**src/rtl/uart_pkg.sv**
```systemverilog
// ---------------------------------------------------------------------------
// uart_pkg
// Shared constants for the UART command path (packet parser and register
// mapper): parser FSM state encoding, default sync bytes, payload length and
// the function codes understood by the register mapper.
// No ports.
// ---------------------------------------------------------------------------
package uart_pkg;

   typedef enum logic [2:0] {
      StIdle,
      StSync,
      StFunc,
      StData,
      StChk
   } state_e;

   localparam logic [7:0]  HDR0_DEF    = 8'h55;
   localparam logic [7:0]  HDR1_DEF    = 8'hAA;
   localparam int unsigned PAYLOAD_LEN = 11;

   localparam logic [7:0]  FUNC_HS_PWM = 8'h01;
   localparam logic [7:0]  FUNC_LS_PWM = 8'h02;

endpackage

```
**src/rtl/uart_pack_parser_if.sv**
```systemverilog
// ---------------------------------------------------------------------------
// uart_pack_parser_if
// Groups the byte stream from the UART receiver and the framed command
// outputs presented to the register mapper.
//   rx_data/rx_valid        : byte stream, one byte per single-cycle strobe
//   func_reg, rev_data1..11 : fields of the last good frame
//   pack_done               : one-cycle pulse, new good frame on the outputs
//   frame_err               : one-cycle pulse, frame discarded
//   err_cnt                 : saturating count of discarded frames
// Modports: master (byte source / frame consumer), slave (the parser).
// ---------------------------------------------------------------------------
interface uart_pack_parser_if;

   logic [7:0] rx_data;
   logic       rx_valid;
   logic [7:0] func_reg;
   logic [7:0] rev_data1;
   logic [7:0] rev_data2;
   logic [7:0] rev_data3;
   logic [7:0] rev_data4;
   logic [7:0] rev_data5;
   logic [7:0] rev_data6;
   logic [7:0] rev_data7;
   logic [7:0] rev_data8;
   logic [7:0] rev_data9;
   logic [7:0] rev_data10;
   logic [7:0] rev_data11;
   logic       pack_done;
   logic       frame_err;
   logic [7:0] err_cnt;

   modport master (
      output rx_data, rx_valid,
      input  func_reg, rev_data1, rev_data2, rev_data3, rev_data4, rev_data5, rev_data6,
             rev_data7, rev_data8, rev_data9, rev_data10, rev_data11,
             pack_done, frame_err, err_cnt
   );

   modport slave (
      input  rx_data, rx_valid,
      output func_reg, rev_data1, rev_data2, rev_data3, rev_data4, rev_data5, rev_data6,
             rev_data7, rev_data8, rev_data9, rev_data10, rev_data11,
             pack_done, frame_err, err_cnt
   );

endinterface

```
**src/rtl/uart_byte_timeout.sv**
```systemverilog
// ---------------------------------------------------------------------------
// uart_byte_timeout
// Inter-byte idle counter. Clears whenever clr is high, otherwise counts up
// while en is high and stops at the terminal count (never wraps).
//   clk_50M : system clock
//   rst_n   : asynchronous active-low reset
//   clr     : clear counter to 0 (priority over en)
//   en      : count enable
//   tc      : counter is at _TIMEOUT_CYC-1
// ---------------------------------------------------------------------------
module uart_byte_timeout #(
   parameter int unsigned _TIMEOUT_CYC = 50000,
   parameter int unsigned _TO_WIDTH    = 16
) (
   input  logic clk_50M,
   input  logic rst_n,
   input  logic clr,
   input  logic en,
   output logic tc
);

   localparam logic [_TO_WIDTH-1:0] TermCnt = _TO_WIDTH'(_TIMEOUT_CYC - 1);

   logic [_TO_WIDTH-1:0] cnt_q, cnt_d;

   assign tc = (cnt_q == TermCnt);

   always_comb begin
      cnt_d = cnt_q;
      if (clr) begin
         cnt_d = '0;
      end else if (en && !tc) begin
         cnt_d = cnt_q + 1'b1;
      end
   end

   always_ff @(posedge clk_50M or negedge rst_n) begin
      if (!rst_n) begin
         cnt_q <= '0;
      end else begin
         cnt_q <= cnt_d;
      end
   end

endmodule

```
**src/rtl/uart_pack_parser.sv**
```systemverilog
// ---------------------------------------------------------------------------
// uart_pack_parser
// Frames fixed-length command packets from the UART byte stream:
//   _HDR0 _HDR1 FUNC D1..D11 [CHK]
// A good frame is committed to func_reg/rev_data1..11 with a one-cycle
// pack_done; bad checksums and inter-byte stalls give a one-cycle frame_err
// and bump the saturating err_cnt.
// Ports:
//   clk_50M : 50 MHz system clock
//   rst_n   : asynchronous active-low reset
//   bus     : uart_pack_parser_if.slave (byte stream in, frame fields out)
// Build option: define UART_PACK_CHK_EN to expect and verify the trailing
// CHK byte (sum of FUNC..D11 mod 256). Without it the frame ends at D11 and
// frame_err comes only from the inter-byte timeout.
// ---------------------------------------------------------------------------
module uart_pack_parser
   import uart_pkg::*;
#(
   parameter logic [7:0]  _HDR0        = HDR0_DEF,
   parameter logic [7:0]  _HDR1        = HDR1_DEF,
   parameter int unsigned _TIMEOUT_CYC = 50000,
   parameter int unsigned _TO_WIDTH    = 16
) (
   input logic               clk_50M,
   input logic               rst_n,
   uart_pack_parser_if.slave bus
);

   state_e     state_q, state_d;
   logic [3:0] idx_q, idx_d;
   logic [7:0] func_sh_q, func_sh_d;
   logic [7:0] data_sh_q [1:PAYLOAD_LEN];
   logic [7:0] data_sh_d [1:PAYLOAD_LEN];
`ifdef UART_PACK_CHK_EN
   logic [7:0] sum_q, sum_d;
`endif

   logic       commit, err, tc;
   logic [7:0] func_q;
   logic [7:0] rev_q [1:PAYLOAD_LEN];
   logic       pack_done_q, frame_err_q;
   logic [7:0] err_cnt_q;

   // Counter runs only while a frame is in progress.
   uart_byte_timeout #(
      ._TIMEOUT_CYC(_TIMEOUT_CYC),
      ._TO_WIDTH   (_TO_WIDTH)
   ) u_timeout (
      .clk_50M(clk_50M),
      .rst_n  (rst_n),
      .clr    (bus.rx_valid | (state_q == StIdle)),
      .en     (1'b1),
      .tc     (tc)
   );

   always_comb begin
      state_d   = state_q;
      idx_d     = idx_q;
      func_sh_d = func_sh_q;
      data_sh_d = data_sh_q;
`ifdef UART_PACK_CHK_EN
      sum_d     = sum_q;
`endif
      commit    = 1'b0;
      err       = 1'b0;

      // A byte arriving in the terminal-count cycle takes priority over the timeout.
      if (bus.rx_valid) begin
         unique case (state_q)
            StIdle: begin
               if (bus.rx_data == _HDR0) state_d = StSync;
            end
            StSync: begin
               if (bus.rx_data == _HDR1) begin
                  state_d = StFunc;
               end else if (bus.rx_data != _HDR0) begin
                  state_d = StIdle;
               end
            end
            StFunc: begin
               func_sh_d = bus.rx_data;
`ifdef UART_PACK_CHK_EN
               sum_d     = bus.rx_data;
`endif
               idx_d     = 4'd1;
               state_d   = StData;
            end
            StData: begin
               data_sh_d[idx_q] = bus.rx_data;
`ifdef UART_PACK_CHK_EN
               sum_d            = sum_q + bus.rx_data;
`endif
               if (idx_q == 4'(PAYLOAD_LEN)) begin
`ifdef UART_PACK_CHK_EN
                  state_d = StChk;
`else
                  commit  = 1'b1;
                  state_d = StIdle;
`endif
               end else begin
                  idx_d = idx_q + 4'd1;
               end
            end
`ifdef UART_PACK_CHK_EN
            StChk: begin
               if (bus.rx_data == sum_q) begin
                  commit = 1'b1;
               end else begin
                  err = 1'b1;
               end
               state_d = StIdle;
            end
`endif
            default: state_d = StIdle;
         endcase
      end else if (tc && (state_q != StIdle)) begin
         err     = 1'b1;
         state_d = StIdle;
      end
   end

   always_ff @(posedge clk_50M or negedge rst_n) begin
      if (!rst_n) begin
         state_q   <= StIdle;
         idx_q     <= '0;
         func_sh_q <= '0;
         data_sh_q <= '{default: '0};
`ifdef UART_PACK_CHK_EN
         sum_q     <= '0;
`endif
      end else begin
         state_q   <= state_d;
         idx_q     <= idx_d;
         func_sh_q <= func_sh_d;
         data_sh_q <= data_sh_d;
`ifdef UART_PACK_CHK_EN
         sum_q     <= sum_d;
`endif
      end
   end

   // Commit from the next-state shadows so the final byte is included
   // whether the frame ends on D11 or on CHK.
   always_ff @(posedge clk_50M or negedge rst_n) begin
      if (!rst_n) begin
         func_q      <= '0;
         rev_q       <= '{default: '0};
         pack_done_q <= 1'b0;
         frame_err_q <= 1'b0;
         err_cnt_q   <= '0;
      end else begin
         pack_done_q <= commit;
         frame_err_q <= err;
         if (commit) begin
            func_q <= func_sh_d;
            rev_q  <= data_sh_d;
         end
         if (err && (err_cnt_q != 8'hFF)) begin
            err_cnt_q <= err_cnt_q + 8'd1;
         end
      end
   end

   assign bus.func_reg   = func_q;
   assign bus.rev_data1  = rev_q[1];
   assign bus.rev_data2  = rev_q[2];
   assign bus.rev_data3  = rev_q[3];
   assign bus.rev_data4  = rev_q[4];
   assign bus.rev_data5  = rev_q[5];
   assign bus.rev_data6  = rev_q[6];
   assign bus.rev_data7  = rev_q[7];
   assign bus.rev_data8  = rev_q[8];
   assign bus.rev_data9  = rev_q[9];
   assign bus.rev_data10 = rev_q[10];
   assign bus.rev_data11 = rev_q[11];
   assign bus.pack_done  = pack_done_q;
   assign bus.frame_err  = frame_err_q;
   assign bus.err_cnt    = err_cnt_q;

endmodule

```
**src/flat_wrapper.sv**
```systemverilog
// flat-port wrapper written by rule: the top's interface ports become plain ports
module uart_pack_parser_flat import uart_pkg::*;
#(
   parameter logic [7:0]  _HDR0        = HDR0_DEF,
   parameter logic [7:0]  _HDR1        = HDR1_DEF,
   parameter int unsigned _TIMEOUT_CYC = 50000,
   parameter int unsigned _TO_WIDTH    = 16
)
  (clk_50M, rst_n, bus_rx_data, bus_rx_valid, bus_func_reg, bus_rev_data1, bus_rev_data2, bus_rev_data3, bus_rev_data4, bus_rev_data5, bus_rev_data6, bus_rev_data7, bus_rev_data8, bus_rev_data9, bus_rev_data10, bus_rev_data11, bus_pack_done, bus_frame_err, bus_err_cnt);
  uart_pack_parser_if bus_i ();
  input logic clk_50M;
  input logic rst_n;
  input wire logic [$bits(bus_i.rx_data)-1:0] bus_rx_data;
  input wire logic [$bits(bus_i.rx_valid)-1:0] bus_rx_valid;
  output wire logic [$bits(bus_i.func_reg)-1:0] bus_func_reg;
  output wire logic [$bits(bus_i.rev_data1)-1:0] bus_rev_data1;
  output wire logic [$bits(bus_i.rev_data2)-1:0] bus_rev_data2;
  output wire logic [$bits(bus_i.rev_data3)-1:0] bus_rev_data3;
  output wire logic [$bits(bus_i.rev_data4)-1:0] bus_rev_data4;
  output wire logic [$bits(bus_i.rev_data5)-1:0] bus_rev_data5;
  output wire logic [$bits(bus_i.rev_data6)-1:0] bus_rev_data6;
  output wire logic [$bits(bus_i.rev_data7)-1:0] bus_rev_data7;
  output wire logic [$bits(bus_i.rev_data8)-1:0] bus_rev_data8;
  output wire logic [$bits(bus_i.rev_data9)-1:0] bus_rev_data9;
  output wire logic [$bits(bus_i.rev_data10)-1:0] bus_rev_data10;
  output wire logic [$bits(bus_i.rev_data11)-1:0] bus_rev_data11;
  output wire logic [$bits(bus_i.pack_done)-1:0] bus_pack_done;
  output wire logic [$bits(bus_i.frame_err)-1:0] bus_frame_err;
  output wire logic [$bits(bus_i.err_cnt)-1:0] bus_err_cnt;
  assign bus_i.rx_data = bus_rx_data;
  assign bus_i.rx_valid = bus_rx_valid;
  assign bus_func_reg = bus_i.func_reg;
  assign bus_rev_data1 = bus_i.rev_data1;
  assign bus_rev_data2 = bus_i.rev_data2;
  assign bus_rev_data3 = bus_i.rev_data3;
  assign bus_rev_data4 = bus_i.rev_data4;
  assign bus_rev_data5 = bus_i.rev_data5;
  assign bus_rev_data6 = bus_i.rev_data6;
  assign bus_rev_data7 = bus_i.rev_data7;
  assign bus_rev_data8 = bus_i.rev_data8;
  assign bus_rev_data9 = bus_i.rev_data9;
  assign bus_rev_data10 = bus_i.rev_data10;
  assign bus_rev_data11 = bus_i.rev_data11;
  assign bus_pack_done = bus_i.pack_done;
  assign bus_frame_err = bus_i.frame_err;
  assign bus_err_cnt = bus_i.err_cnt;
  uart_pack_parser #(._HDR0(_HDR0), ._HDR1(_HDR1), ._TIMEOUT_CYC(_TIMEOUT_CYC), ._TO_WIDTH(_TO_WIDTH)) u_core (.clk_50M(clk_50M), .rst_n(rst_n), .bus(bus_i));
endmodule
```
**config.mk**
```make
export PLATFORM = ihp-sg13g2
export DESIGN_NAME = uart_pack_parser_flat
export DESIGN_NICKNAME = d
export VERILOG_FILES = /design/src/rtl/uart_pkg.sv /design/src/rtl/uart_pack_parser_if.sv /design/src/rtl/uart_byte_timeout.sv /design/src/rtl/uart_pack_parser.sv /design/src/flat_wrapper.sv
export SDC_FILE = /design/constraint.sdc
export NUM_CORES = 1
export LEC_CHECK = 0
export BUFFER_PORTS_ARGS = -buffer_cell sg13g2_buf_2
export CELL_PAD_IN_SITES_DETAIL_PLACEMENT = 1
export CELL_PAD_IN_SITES_GLOBAL_PLACEMENT = 1
export CORE_ASPECT_RATIO = 1.25
export CORE_MARGIN = 20
export CORE_UTILIZATION = 44
export CTS_CLUSTER_DIAMETER = 60
export CTS_CLUSTER_SIZE = 6
export DETAILED_ROUTE_END_ITERATION = 10
export PLACE_DENSITY_LB_ADDON = 0.1
export SLEW_MARGIN = 10
export SYNTH_ARGS = -nofsm -noshare
export SYNTH_HDL_FRONTEND = slang
export SYNTH_HIERARCHICAL = 1
export SYNTH_SLANG_ARGS = --single-unit
```
**constraint.sdc**
```tcl
create_clock -name clk_50M -period 1.2 [get_ports clk_50M]
set_input_delay 0.3 -clock clk_50M [delete_from_list [all_inputs] [get_ports clk_50M]]
set_output_delay 0.3 -clock clk_50M [all_outputs]
set_load 0.005 [all_outputs]
```
Word-level counts from Yosys, hierarchy flattened

Index checks and enable logic that the tools add are counted.

Register bits: 225
Word-level logic and storage cells: 83

Add/sub/neg operators: 3
$lt $le $gt $ge: 2
Eq/ne operators: 14
Muxes and demuxes: 23
Bitwise gates (word level): 2
Reductions and logical operators: 9

Operators with widths:

| cell                                                        | number |
|---|---|
| two-way mux 88 bit                                          | 2 |
| bitwise mux 88 bit                                          | 1 |
| demux 8 bit (select 4 bit)                                  | 1 |
| two-way mux 16 bit                                          | 2 |
| two-way mux 8 bit                                           | 3 |
| two-way mux 3 bit                                           | 6 |
| adder 16 x 1 -> 16 bit (second input constant)              | 1 |
| equality test 16 bit (second input constant)                | 1 |
| case mux 3 bit (4 select lines)                             | 1 |
| adder 8 x 1 -> 8 bit (second input constant)                | 1 |
| equality test 8 x 7 -> 1 bit (second input constant)        | 1 |
| equality test 8 bit (second input constant)                 | 1 |
| inequality test 8 x 7 -> 1 bit (second input constant)      | 1 |
| inequality test 8 bit (second input constant)               | 1 |
| case mux 4 bit (2 select lines)                             | 1 |
| equality test 3 x 2 -> 1 bit (second input constant)        | 2 |
| greater-or-equal comparator 5 bit (second input constant)   | 1 |
| less-than comparator 5 x 1 -> 1 bit (second input constant) | 1 |
| two-way mux 1 bit                                           | 5 |
| NOT 4 -> 5 bit                                              | 1 |
| adder 4 x 1 -> 4 bit (second input constant)                | 1 |
| equality test 4 bit (second input constant)                 | 1 |
| two-way mux 4 bit                                           | 1 |
| inequality test 2 bit (second input constant)               | 2 |
| other kinds (11)                                            | 14 |

Logic depth before layout (Yosys ltp)

Gate-level depths: netlist of the first run.

Depth after elaboration: 8
Gate-level depth with buffers: 8

Modules after synthesis

The synthesis of the first run kept the hierarchy.

By module, submodules not included:

| module            | instances | cells each | area an instance (um^2) |
|---|---|---|---|
| uart_pack_parser  | 1         | 537        | 14934.3 |
| uart_byte_timeout | 1         | 95         | 1571.3 |

Worst setup path after synthesis of the first run

No wires, ideal clock.

Kind: flip-flop to flip-flop
Start point: register u_core.u_timeout.cnt_q[12]
End point: register u_core.err_cnt_q[6], in the netlist u_core/bus.err_cnt[6]
Library setup time: 0.118 ns
Data arrival time: 1.190 ns
Required time: 1.082 ns
Slack: -0.108 ns
Stages on the path, launching flop included: 9
Path buffers: 0
Cells stage by stage: dfrbpq_1 > or2_1 > nor4_2 > nand3_1 > inv_1 > nand2b_1 > nor3_2 > nand3_1 > mux2_1

Longest elaborated chain between the ends: 5

RTL lines:

| element                  | line                    | source |
|---|---|---|
| start: declaration       | uart_byte_timeout.sv:24 | `logic [_TO_WIDTH-1:0] cnt_q, cnt_d;` |
| start signal: assignment | uart_byte_timeout.sv:41 | `cnt_q <= cnt_d;` |
| equality test 16 bit     | uart_byte_timeout.sv:26 | `assign tc = (cnt_q == TermCnt);` |
| named net u_core.tc      | uart_pack_parser.sv:38  | `logic commit, err, tc;` |
| logical AND 1 bit        | uart_pack_parser.sv:116 | `end else if (tc && (state_q != StIdle)) begin` |
| two-way mux 1 bit        | uart_pack_parser.sv:116 |  |
| two-way mux 1 bit        | uart_pack_parser.sv:68  | `if (bus.rx_valid) begin` |
| logical AND 1 bit        | uart_pack_parser.sv:158 | `if (err && (err_cnt_q != 8'hFF)) begin` |
| end signal: assignment   | uart_pack_parser.sv:159 | `err_cnt_q <= err_cnt_q + 8'd1;` |
| end: declaration         | uart_pack_parser.sv:42  | `logic [7:0] err_cnt_q;` |

The timed path passes the listed nets, and every way through them passes these cells.
A chain may end at the register's enable or synchronous reset.

Final worst setup path of the first run

Start point: register u_core.u_timeout.cnt_q[5]
End point: register u_core.err_cnt_q[1], in the netlist u_core/bus.err_cnt[1]

Longest elaborated chain between the ends: 5

RTL lines:

| element              | line |
|---|---|
| equality test 16 bit | uart_byte_timeout.sv:26 |
| named net u_core.tc  | uart_pack_parser.sv:38 |
| logical AND 1 bit    | uart_pack_parser.sv:116 |
| two-way mux 1 bit    | uart_pack_parser.sv:116 |
| two-way mux 1 bit    | uart_pack_parser.sv:68 |
| named net u_core.err | uart_pack_parser.sv:38 |
| logical AND 1 bit    | uart_pack_parser.sv:158 |

The timed path passes the listed nets, and every way through them passes these cells.

==> results.py, run 1 <==
metrics = {
    "placement": {
        "dp.cells": 842,
        "io_buffers": 116,
        "pre_cts_ws_ps": -211,
        "dp_hpwl_um": 23200,
        "placed_area_mm2": 0.0183,
        "place.gp.congestion": 0.519,
    },
    "routing": {
        "detail_route.first_pass.iterations": 4,
        "vias_per_cell": 6.16,
        "drt_iter0_markers": 137,
        "drt_drc_violations_left": 0,
        "wl_um": 30800,
        "ant_nets": 0,
        "vias": 5668,
        "wl_per_cell_um": 33.5,
    },
    "yosys": {
        "synth_commonest_cells": "dfrbpq_1, mux2_1, inv_1, nor2_1, o21ai_1",
        "synth-seq-cells": 216,
        "avgSynthCellArea_um2": 26.1,
        "synth_top_cell_by_area": "dfrbpq_1",
        "synth_top_area_share_pct": 64.1,
        "yosysMostFrequentCell": "dfrbpq_1",
        "synth.area.top_cells": "dfrbpq_1, mux2_1, buf_16",
        "ys_warn_count": 5,
        "netlist_instances": 632,
        "ys_types": 33,
        "syn-cell-area_mm2": 0.0165,
        "ys_seq_area_share_pct": 64.1,
        "yosys_most_used_dff": "dfrbpq_1",
    },
    "layout": {
        "seq_area_mm2": 0.0106,
        "drive_gt1_share_pct": 27.9,
        "area_growth_syn_to_layout_pct": 25.7,
        "layout.nets": 921,
        "largest_reg_flops": 80,
        "diodes": 0,
        "largestRegisters": "u_core/data_sh_q: 80 flops, u_core/u_timeout/cnt_q: 16 flops",
        "fillers": 2054,
        "utilization_pct": 56.7,
        "stdcell_count": 920,
        "regMostFlops": "u_core/data_sh_q",
        "finalInstanceArea_mm2": 0.0207,
        "multi_input_area_mm2": 0.00490,
    },
    "die": {
        "die_w_um": 213,
        "io_pins": 117,
        "start_util_pct": 45.1,
        "coreArea_mm2": 0.0366,
        "taps": 0,
        "die-area_mm2": 0.0547,
        "die_h_um": 257,
        "rows": 56,
    },
    "setup_path": {
        "cp-end-kind": "flop",
        "crit_arrival_ps": 1530,
        "critPathLaunch": "u_core/u_timeout/cnt_q[5]$_DFFE_PN0P_",
        "timing.rr.end": "u_core/bus.err_cnt[1]$_DFFE_PN0P_",
        "r2r_setup_slack_ps": -150,
        "r2r_start": "u_core/u_timeout/cnt_q[5]$_DFFE_PN0P_",
        "cp-start-kind": "flop",
        "crit_type": "flop to flop",
        "reg2reg_depth": 10,
        "crit_path_max_fanout": 3,
        "worstPathRequired_ps": 1380,
    },
    "job": {
        "max_cap_violations": 0,
    },
    "clock_tree": {
        "numCtsBuffers": 46,
        "clk_latency_ps": 300,
        "clock-sinks": 216,
        "cts-htree-levels": 3,
        "cts_root_buf": "buf_8",
        "max-clock-path-buffers": 3,
        "ctsHoldBuffers": 0,
        "path_clk_slew_ps": 20,
        "cts_tree": "built",
    },
    "timing": {
        "final.period_utilization_pct": 113,
        "tightest_slew_ps": 255,
        "finalSetupTns_ps": -1170,
        "slew_headroom_pct": 89.8,
        "slew_violations": 0,
        "skew_ps": 6.89,
        "hold_viol": 0,
        "drv_fanout": 0,
        "setup_viol": 10,
        "fin_crit_ps": 1350,
        "setup_slack_ps": -155,
        "max_freq_ghz": 0.738,
        "whs_ps": 254,
        "grt_setup_unrepaired": "yes",
    },
    "hold_path": {
        "hp-class": "input port to flop",
        "hp-start": "bus_rx_data[6]",
        "whs_endpoint": "u_core/state_q[1]$_DFFE_PN0P_",
        "worstHoldPathCells": 4,
    },
    "global_route": {
        "antenna_found_initial": 0,
        "grt_pass1_vias": 6364,
        "grt_usage_pct": 7.58,
        "grt-ovfl-total": 0,
        "grt_pass1_wl_um": 47400,
        "grt_max_degree": 9,
    },
    "status": {
        "violations": "setup timing",
        "status": "finished, violations left",
    },
    "pwr": {
        "p_leak_nw": 1100,
        "ir_drop_mv": 10.8,
        "power_density_mw_per_mm2": 856,
        "p_total_mw": 17.8,
    },
}
what timing repair did:
action / in CTS / in global routing
pin swaps: 6 / 9
setup buffers: 17 / 13
resized for setup: 4 / 28
endpoints found under the setup margin: 49 / 164
how the worst max path moves through the flow:
stage,endpoint
5_1_grt,u_core/bus.err_cnt[3]$_DFFE_PN0P_
4_1_cts,u_core/bus.err_cnt[6]$_DFFE_PN0P_
3_5_place_dp,u_core/bus.rev_data7[2]$_DFFE_PN0P_
6_report,u_core/bus.err_cnt[1]$_DFFE_PN0P_
2_1_floorplan,u_core/bus.err_cnt[6]$_DFFE_PN0P_
3_3_place_gp,u_core/bus.func_reg[0]$_DFFE_PN0P_
area by class of cell:
cell class | instances | share of cell area, %
Clock buffer | 55 | 9.98
Clock inverter | 3 | 0.105
Inverter | 27 | 0.708
Multi-Input combinational cell | 340 | 23.6
Sequential cell | 216 | 51.0
Tie cell | 5 | 0.175
Timing Repair Buffer | 274 | 14.4
cell usage in the layout (no fill, tap or decap), types with 4 or more instances in the layout:
| cell type | instances |
|---|---|
| a21oi_1 | 12 |
| and2_1 | 4 |
| buf_1 | 97 |
| buf_16 | 48 |
| buf_2 | 148 |
| buf_8 | 34 |
| dfrbpq_1 | 212 |
| dfrbpq_2 | 4 |
| inv_1 | 29 |
| mux2_1 | 183 |
| nand2_1 | 15 |
| nand2b_1 | 5 |
| nand3_1 | 15 |
| nand4_1 | 9 |
| nor2_1 | 19 |
| nor2_2 | 8 |
| nor2b_1 | 4 |
| nor3_1 | 6 |
| nor3_2 | 4 |
| nor4_1 | 8 |
| nor4_2 | 4 |
| o21ai_1 | 19 |
| or2_1 | 5 |
| tiehi | 5 |
| xnor2_1 | 8 |
kinds of logic after synthesis:
logic type / Yosys count / synth area share [%]
buf+inv: 75 / 6.44
xor+xnor: 9 / 0.791
simple gates: 115 / 6.64
flops: 216 / 64.1
compound gates: 33 / 1.86
mux: 183 / 20.1
other cells: 1 / 0.0440
critical path, cell delays in order, from the launching register on:
cell and delay (ps):
dfrbpq_2 180, nand2b_1 100, nor4_2 190, nand3_1 140
inv_1 70, nand2b_1 100, buf_2 100, buf_2 80
nor2_2 70, and3_1 150, a21oi_1 60
power breakdown:
group | total, mW | switching [mW] | internal [mW]
logic | 0.243 | 0.176 | 0.0668
clock network | 7.79 | 2.36 | 5.43
registers | 9.73 | 0.00431 | 9.72
total | 17.8 | 2.54 | 15.2
layer usage:
metal,wire [µm],global-route usage (%),share of wire [%],up-vias
Metal5,40,0,0.13,-
Metal4,286,0,0.93,4
Metal3,13600,12.0,44,45
Metal2,16900,19.1,55,2670
Metal1,-,-,-,2949
No activity file was read; power rests on OpenSTA's default activity.
==> run 2, diff against run 1 <==
--- a/config.mk
+++ b/config.mk
@@ -18,5 +18,4 @@
 export SLEW_MARGIN = 10
 export SYNTH_ARGS = -nofsm -noshare
 export SYNTH_HDL_FRONTEND = slang
-export SYNTH_HIERARCHICAL = 1
 export SYNTH_SLANG_ARGS = --single-unit
==> run 2 against run 1 <==
The flow still finishes with violations (setup timing). Worst setup slack improved by 140 ps. Wire length fell by 2.8%. Synthesized cell count decreased by 5.1%. Critical path type unchanged.
==> results.py, run 2 <==
metrics = {
    "placement": {
        "place.gp.congestion": 0.532,
        "dp_hpwl_um": 22300,
        "dp.cells": 794,
        "placed_area_mm2": 0.0178,
        "io_buffers": 116,
    },
    "yosys": {
        "synth_top_area_share_pct": 66.2,
        "yosysMostFrequentCell": "dfrbpq_1",
        "synth_commonest_cells": "dfrbpq_1, mux2_1, nor2_1, nand2_1, buf_1",
        "yosys_most_used_dff": "dfrbpq_1",
        "synth-seq-cells": 216,
        "avgSynthCellArea_um2": 26.7,
        "ys_seq_area_share_pct": 66.2,
        "syn-cell-area_mm2": 0.0160,
        "ys_warn_count": 1,
        "synth_top_cell_by_area": "dfrbpq_1",
        "synth.area.top_cells": "dfrbpq_1, mux2_1, nor2_1",
        "synth_nets": 611,
        "ys_types": 32,
        "netlist_instances": 600,
    },
    "clock_tree": {
        "clk_latency_ps": 300,
        "cts_root_buf": "buf_8",
        "cts_tree": "built",
        "clock-sinks": 216,
        "numCtsBuffers": 46,
        "max-clock-path-buffers": 3,
        "cts-htree-levels": 3,
        "path_clk_slew_ps": 20,
    },
    "layout": {
        "diodes": 0,
        "regMostFlops": "u_core.data_sh_q",
        "area_growth_syn_to_layout_pct": 27.0,
        "drive_gt1_share_pct": 28.2,
        "layout.cells.most_common": "dfrbpq_1",
        "stdcell_count": 863,
        "largest_reg_flops": 80,
        "finalInstanceArea_mm2": 0.0203,
        "layout.nets": 870,
        "largestRegisters": "u_core.data_sh_q: 80 flops, u_core.u_timeout.cnt_q: 16 flops",
        "final_cell_mix": "dfrbpq_1, mux2_1, buf_2",
    },
    "routing": {
        "wl_um": 29900,
        "ant_nets": 0,
        "drt_drc_violations_left": 0,
        "vias_per_cell": 6.24,
        "wl_metal2_um": 16000,
        "wl_metal4_um": 349,
        "detail_route.first_pass.iterations": 4,
        "vias": 5382,
        "dr_wl_metal3_um": 13600,
        "wl_per_cell_um": 34.7,
        "drt_iter0_markers": 159,
    },
    "setup_path": {
        "max_stage_delay_ps": 280,
        "cp_cell_sequence": "nand4_1 -> or3_1 -> buf_1 -> or4_1 -> nor3_2 -> xor2_1",
        "worstPathRequired_ps": 1370,
        "cp-start-kind": "flop",
        "crit_type": "flop to flop",
        "crit_arrival_ps": 1390,
        "crit_path_max_fanout": 4,
        "path_delay_family": "simple AND/OR/NAND/NOR gates",
        "crit_slowest_cell": "or4_1",
        "cp-end-kind": "flop",
        "critPathBufInv": 1,
    },
    "global_route": {
        "grt_usage_pct": 7.49,
        "grt_max_degree": 9,
        "grt_pass1_vias": 6085,
        "antenna_found_initial": 0,
        "grt-ovfl-total": 0,
        "grt_pass1_wl_um": 45800,
    },
    "timing": {
        "setup_viol": 1,
        "tightest_slew_ps": 278,
        "final.period_utilization_pct": 102,
        "skew_ps": 8.24,
        "setup_slack_ps": -18.2,
        "slew_headroom_pct": 88.9,
        "grt_setup_unrepaired": "yes",
        "whs_ps": 241,
        "fin_crit_ps": 1220,
        "finalSetupTns_ps": -18.2,
        "max_freq_ghz": 0.821,
        "slew_violations": 0,
        "drv_fanout": 0,
        "hold_viol": 0,
    },
    "hold_path": {
        "hp-class": "input port to flop",
    },
    "pwr": {
        "ir_drop_mv": 8.06,
        "power_density_mw_per_mm2": 912,
        "p_leak_nw": 1050,
        "p_total_mw": 18.5,
    },
    "status": {
        "violations": "setup timing",
        "status": "finished, violations left",
    },
    "die": {
        "die_h_um": 253,
        "start_util_pct": 45.3,
        "rows": 55,
        "die-area_mm2": 0.0533,
        "coreArea_mm2": 0.0353,
        "io_pins": 117,
        "die_w_um": 211,
        "taps": 0,
    },
    "job": {
        "max_cap_violations": 0,
    },
}
[run 2: cell types whose count changed in the layout (fill, tap and decap cells not counted), sizes merged, moves of 7 or more]
cell,delta
buf,-19
inv,-16
xor2,+10
nand3,-7
o21ai,-7
[run 2: area by class of cell]
type / count / area, µm²
Fill cell: 1947 / 15000
Multi-Input combinational cell: 323 / 4760
Inverter: 11 / 72.6
Timing Repair Buffer: 261 / 2850
Clock buffer: 49 / 2030
Sequential cell: 216 / 10600
Clock inverter: 3 / 21.8
[run 2: cells by family (layout without fill, tap and decap cells)]
logic type      Yosys count  count (layout)  synth area share (%)
xor+xnor                 19              19                  1.72
flops                   216             216                  66.2
compound gates           22              22                  1.32
simple gates            100             100                  5.80
buf+inv                  61             324                  4.36
mux                     182             182                  20.6
[run 2: report_power, final]
| group | switching [mW] | internal (mW) |
|---|---|---|
| Combinational | 0.383 | 0.269 |
| Sequential | 0.0811 | 10.1 |
| Clock | 2.33 | 5.38 |
| Total | 2.80 | 15.7 |
[run 2: what timing repair did]
action                     CTS  global route
gates resized for setup      3            31
gates cloned                 0             0
hold buffers                 0             0
setup buffers                7            11
setup endpoints to repair   16           107
pin swaps                    5            10
[run 2: stage by stage]
| step | utilization (%) | setup WS [ps] |
|---|---|---|
| 6_report | 57.5 | -18.2 |
| 5_1_grt | 57.5 | -93.4 |
| 4_1_cts | 56.5 | -4.27 |
| 3_5_place_dp | 50.5 | -213 |
| 3_3_place_gp | 50.5 | -183 |
| 2_1_floorplan | - | -28.3 |
[run 2: worst reg2reg max path, stage by stage, from the launching register on]
cell	delay, ps
dfrbpq_2	190
nand4_1	130
or3_1	190
buf_1	70
or4_1	280
nor3_2	100
xor2_1	120
[run 2: final timing paths]
check / startpoint / endpoint / slack [ps] / cells after the start
hold / removal: bus_rx_data[0] / u_core.data_sh_q[72]$_DFF_PN0_ / 240 / 2
setup / recovery: u_core.u_timeout.cnt_q[2]$_DFFE_PN0P_ / u_core.bus.err_cnt[3]$_DFFE_PN0P_ / -20 / 6
setup reg to reg: u_core.u_timeout.cnt_q[2]$_DFFE_PN0P_ / u_core.bus.err_cnt[3]$_DFFE_PN0P_ / -20 / 6
min in group asynchronous: rst_n / u_core.bus.rev_data3[0]$_DFFE_PN0P_ / 280 / 2
hold reg to reg: u_core.data_sh_q[28]$_DFF_PN0_ / u_core.data_sh_q[28]$_DFF_PN0_ / 280 / 2
max in group asynchronous: rst_n / u_core.bus.rev_data6[2]$_DFFE_PN0P_ / 540 / 4
[run 2: layer usage]
metal | share of wire, % | track usage (%) | up-vias
Metal1 | - | - | 2785
Metal2 | 53 | 18.4 | 2552
Metal3 | 45 | 12.1 | 45
Metal4 | 1.2 | 0.0575 | 0
Metal5 | 0 | 0 | -
==> run 3, diff against run 2 <==
--- a/config.mk
+++ b/config.mk
@@ -8,7 +8,7 @@
 export BUFFER_PORTS_ARGS = -buffer_cell sg13g2_buf_2
 export CELL_PAD_IN_SITES_DETAIL_PLACEMENT = 1
 export CELL_PAD_IN_SITES_GLOBAL_PLACEMENT = 1
-export CORE_ASPECT_RATIO = 1.25
+export CORE_ASPECT_RATIO = 0.7
 export CORE_MARGIN = 20
 export CORE_UTILIZATION = 44
 export CTS_CLUSTER_DIAMETER = 60
==> run 3 against run 2 <==
The run still ends with setup timing unresolved. Register-to-register slack is essentially flat. Worst setup slack lost 3.1 ps. Maximum frequency shrank 0.25%. Sequential power is essentially flat. Sequential share of layout area shrank 0.92 points. Core utilization grew 1.2 points. Clock skew grew 4.4 ps. Flip-flop and latch count is the same. Critical path type unchanged. Critical endpoint is now u_core.bus.rev_data2[1]$_DFFE_PN0P_. Largest cell class unchanged. Highest routed layer unchanged.
==> results.py, run 3 (same netlist as run 2, synthesis figures left out) <==
metrics = {
    "pwr": {
        "p_seq_share_pct": 54.5,
        "power_density_mw_per_mm2": 902,
        "internal_power_mw": 15.8,
        "p_sw_share_pct": 15.3,
        "ir_drop_mv": 8.50,
        "p_switching_mw": 2.85,
        "p_comb_share_pct": 3.7,
        "p_leak_nw": 1030,
        "clkPwrFrac_pct": 41.8,
    },
    "layout": {
        "utilization_pct": 58.7,
        "largestRegisters": "u_core.data_sh_q: 80 flops, u_core.u_timeout.cnt_q: 16 flops",
        "largest_reg_flops": 80,
        "fillers": 1937,
        "drive_gt1_share_pct": 30.4,
        "finalInstanceArea_mm2": 0.0207,
        "area_growth_syn_to_layout_pct": 29.4,
        "layout.nets": 883,
        "regMostFlops": "u_core.data_sh_q",
        "layout.cells.most_common": "dfrbpq_1",
        "final_cell_mix": "dfrbpq_1, mux2_1, buf_2",
        "diodes": 0,
    },
    "clock_tree": {
        "numCtsBuffers": 46,
        "cts_tree": "built",
        "clock-sinks": 216,
        "cts_root_buf": "buf_8",
        "max-clock-path-buffers": 3,
        "clk_latency_ps": 300,
        "path_clk_slew_ps": 30,
        "cts-htree-levels": 3,
    },
    "timing": {
        "finalSetupTns_ps": -108,
        "setup_slack_ps": -21.3,
        "slew_violations": 0,
        "final.period_utilization_pct": 102,
        "hold_viol": 0,
        "setup_viol": 12,
        "grt_setup_unrepaired": "yes",
        "slew_headroom_pct": 87.2,
        "whs_ps": 266,
        "max_freq_ghz": 0.819,
        "drv_fanout": 0,
        "fin_crit_ps": 1220,
        "skew_ps": 12.6,
        "tightest_slew_ps": 322,
    },
    "routing": {
        "vias_per_cell": 6.22,
        "wl_per_cell_um": 35.9,
        "ant_nets": 0,
        "detail_route.first_pass.iterations": 4,
        "wl_um": 31400,
        "wl_metal4_um": 118,
        "drt_iter0_markers": 218,
        "dr_wl_metal3_um": 14600,
        "vias": 5451,
        "wl_metal2_um": 16700,
        "drt_drc_violations_left": 0,
    },
    "hold_path": {
        "hp-class": "input port to async pin",
    },
    "global_route": {
        "grt_usage_pct": 7.66,
        "antenna_found_initial": 0,
        "grt_max_degree": 9,
        "grt_pass1_vias": 6117,
        "grt-ovfl-total": 0,
        "grt_pass1_wl_um": 47100,
    },
    "die": {
        "die_h_um": 200,
        "die_w_um": 268,
        "taps": 0,
        "start_util_pct": 45.4,
        "coreArea_mm2": 0.0353,
        "die-area_mm2": 0.0534,
        "io_pins": 117,
        "rows": 41,
    },
    "setup_path": {
        "crit_path_max_fanout": 8,
        "crit_type": "flop to flop",
        "crit_arrival_ps": 1400,
        "cp-start-kind": "flop",
        "worstPathRequired_ps": 1380,
        "cp-end-kind": "flop",
    },
    "placement": {
        "io_buffers": 116,
        "dp_hpwl_um": 23000,
        "pre_cts_ws_ps": -437,
        "placed_area_mm2": 0.0179,
        "place.gp.congestion": 0.523,
    },
    "status": {
        "status": "finished, violations left",
        "violations": "setup timing",
    },
    "job": {
        "max_cap_violations": 0,
    },
}
-- run 3: cell count changes in the layout (fill, tap and decap cells not counted), sizes merged --
cell  previous run  this run
inv             14        13
buf            310       324
-- run 3: cell type report --
| type | count | area [µm²] | area share [%] |
|---|---|---|---|
| Clock buffer | 50 | 2050 | 9.91 |
| Clock inverter | 2 | 12.7 | 0.0614 |
| Inverter | 11 | 72.6 | 0.351 |
| Multi-Input combinational cell | 323 | 4760 | 23.0 |
| Sequential cell | 216 | 10600 | 51.2 |
| Timing Repair Buffer | 274 | 3200 | 15.5 |
-- run 3: worst paths after layout --
kind                                                    from                                  end  slack, ps  cells after the start
min reg2reg                u_core.bus.err_cnt[5]$_DFFE_PN0P_    u_core.bus.err_cnt[5]$_DFFE_PN0P_        290                      1
max                            u_core.state_q[0]$_DFFE_PN0P_  u_core.bus.rev_data2[1]$_DFFE_PN0P_        -20                      8
max reg2reg                    u_core.state_q[0]$_DFFE_PN0P_  u_core.bus.rev_data2[1]$_DFFE_PN0P_        -20                      8
max in group asynchronous                              rst_n  u_core.bus.rev_data8[1]$_DFFE_PN0P_        380                      5
min in group clk_50M                          bus_rx_data[4]       u_core.data_sh_q[76]$_DFF_PN0_        270                      2
min                                                    rst_n       u_core.data_sh_q[49]$_DFF_PN0_        270                      1
-- run 3: stage by stage --
step                total power, mW  instances
floorplan                      10.6        600
global placement               10.9        792
detailed placement             10.9        794
CTS                            18.7        857
global route                   19.1        876
finish                         18.7        876
-- run 3: layer usage --
metal / up-vias / part of all wire [%] / global-route usage (%)
Metal5: - / 0 / 0
Metal4: 0 / 0.38 / 0
Metal3: 17 / 46 / 13.1
Metal2: 2631 / 53 / 18.1
Metal1: 2803 / - / -
-- run 3: critical path: stages, from the launching register on --
cell	delay, ps
dfrbpq_1	180
nand3_1	100
buf_2	100
buf_1	70
nor3_2	100
nand3_1	150
buf_8	130
mux2_1	130
mux2_1	130
-- run 3: power groups by stage --
stage	registers, mW	clock network (mW)	logic [mW]
detailed placement	10.2	0	0.673
CTS	10.2	7.87	0.691
global placement	10.2	0	0.641
global route	10.2	8.15	0.762
floorplan	10.2	0	0.389
finish	10.2	7.80	0.696
-- run 3: what timing repair did --
| item | in CTS | in global routing |
|---|---|---|
| gates resized for setup | 15 | 47 |
| endpoints found under the setup margin | 92 | 102 |
| pin swaps | 10 | 7 |
| setup buffers | 11 | 19 |
| hold buffers | 0 | 0 |
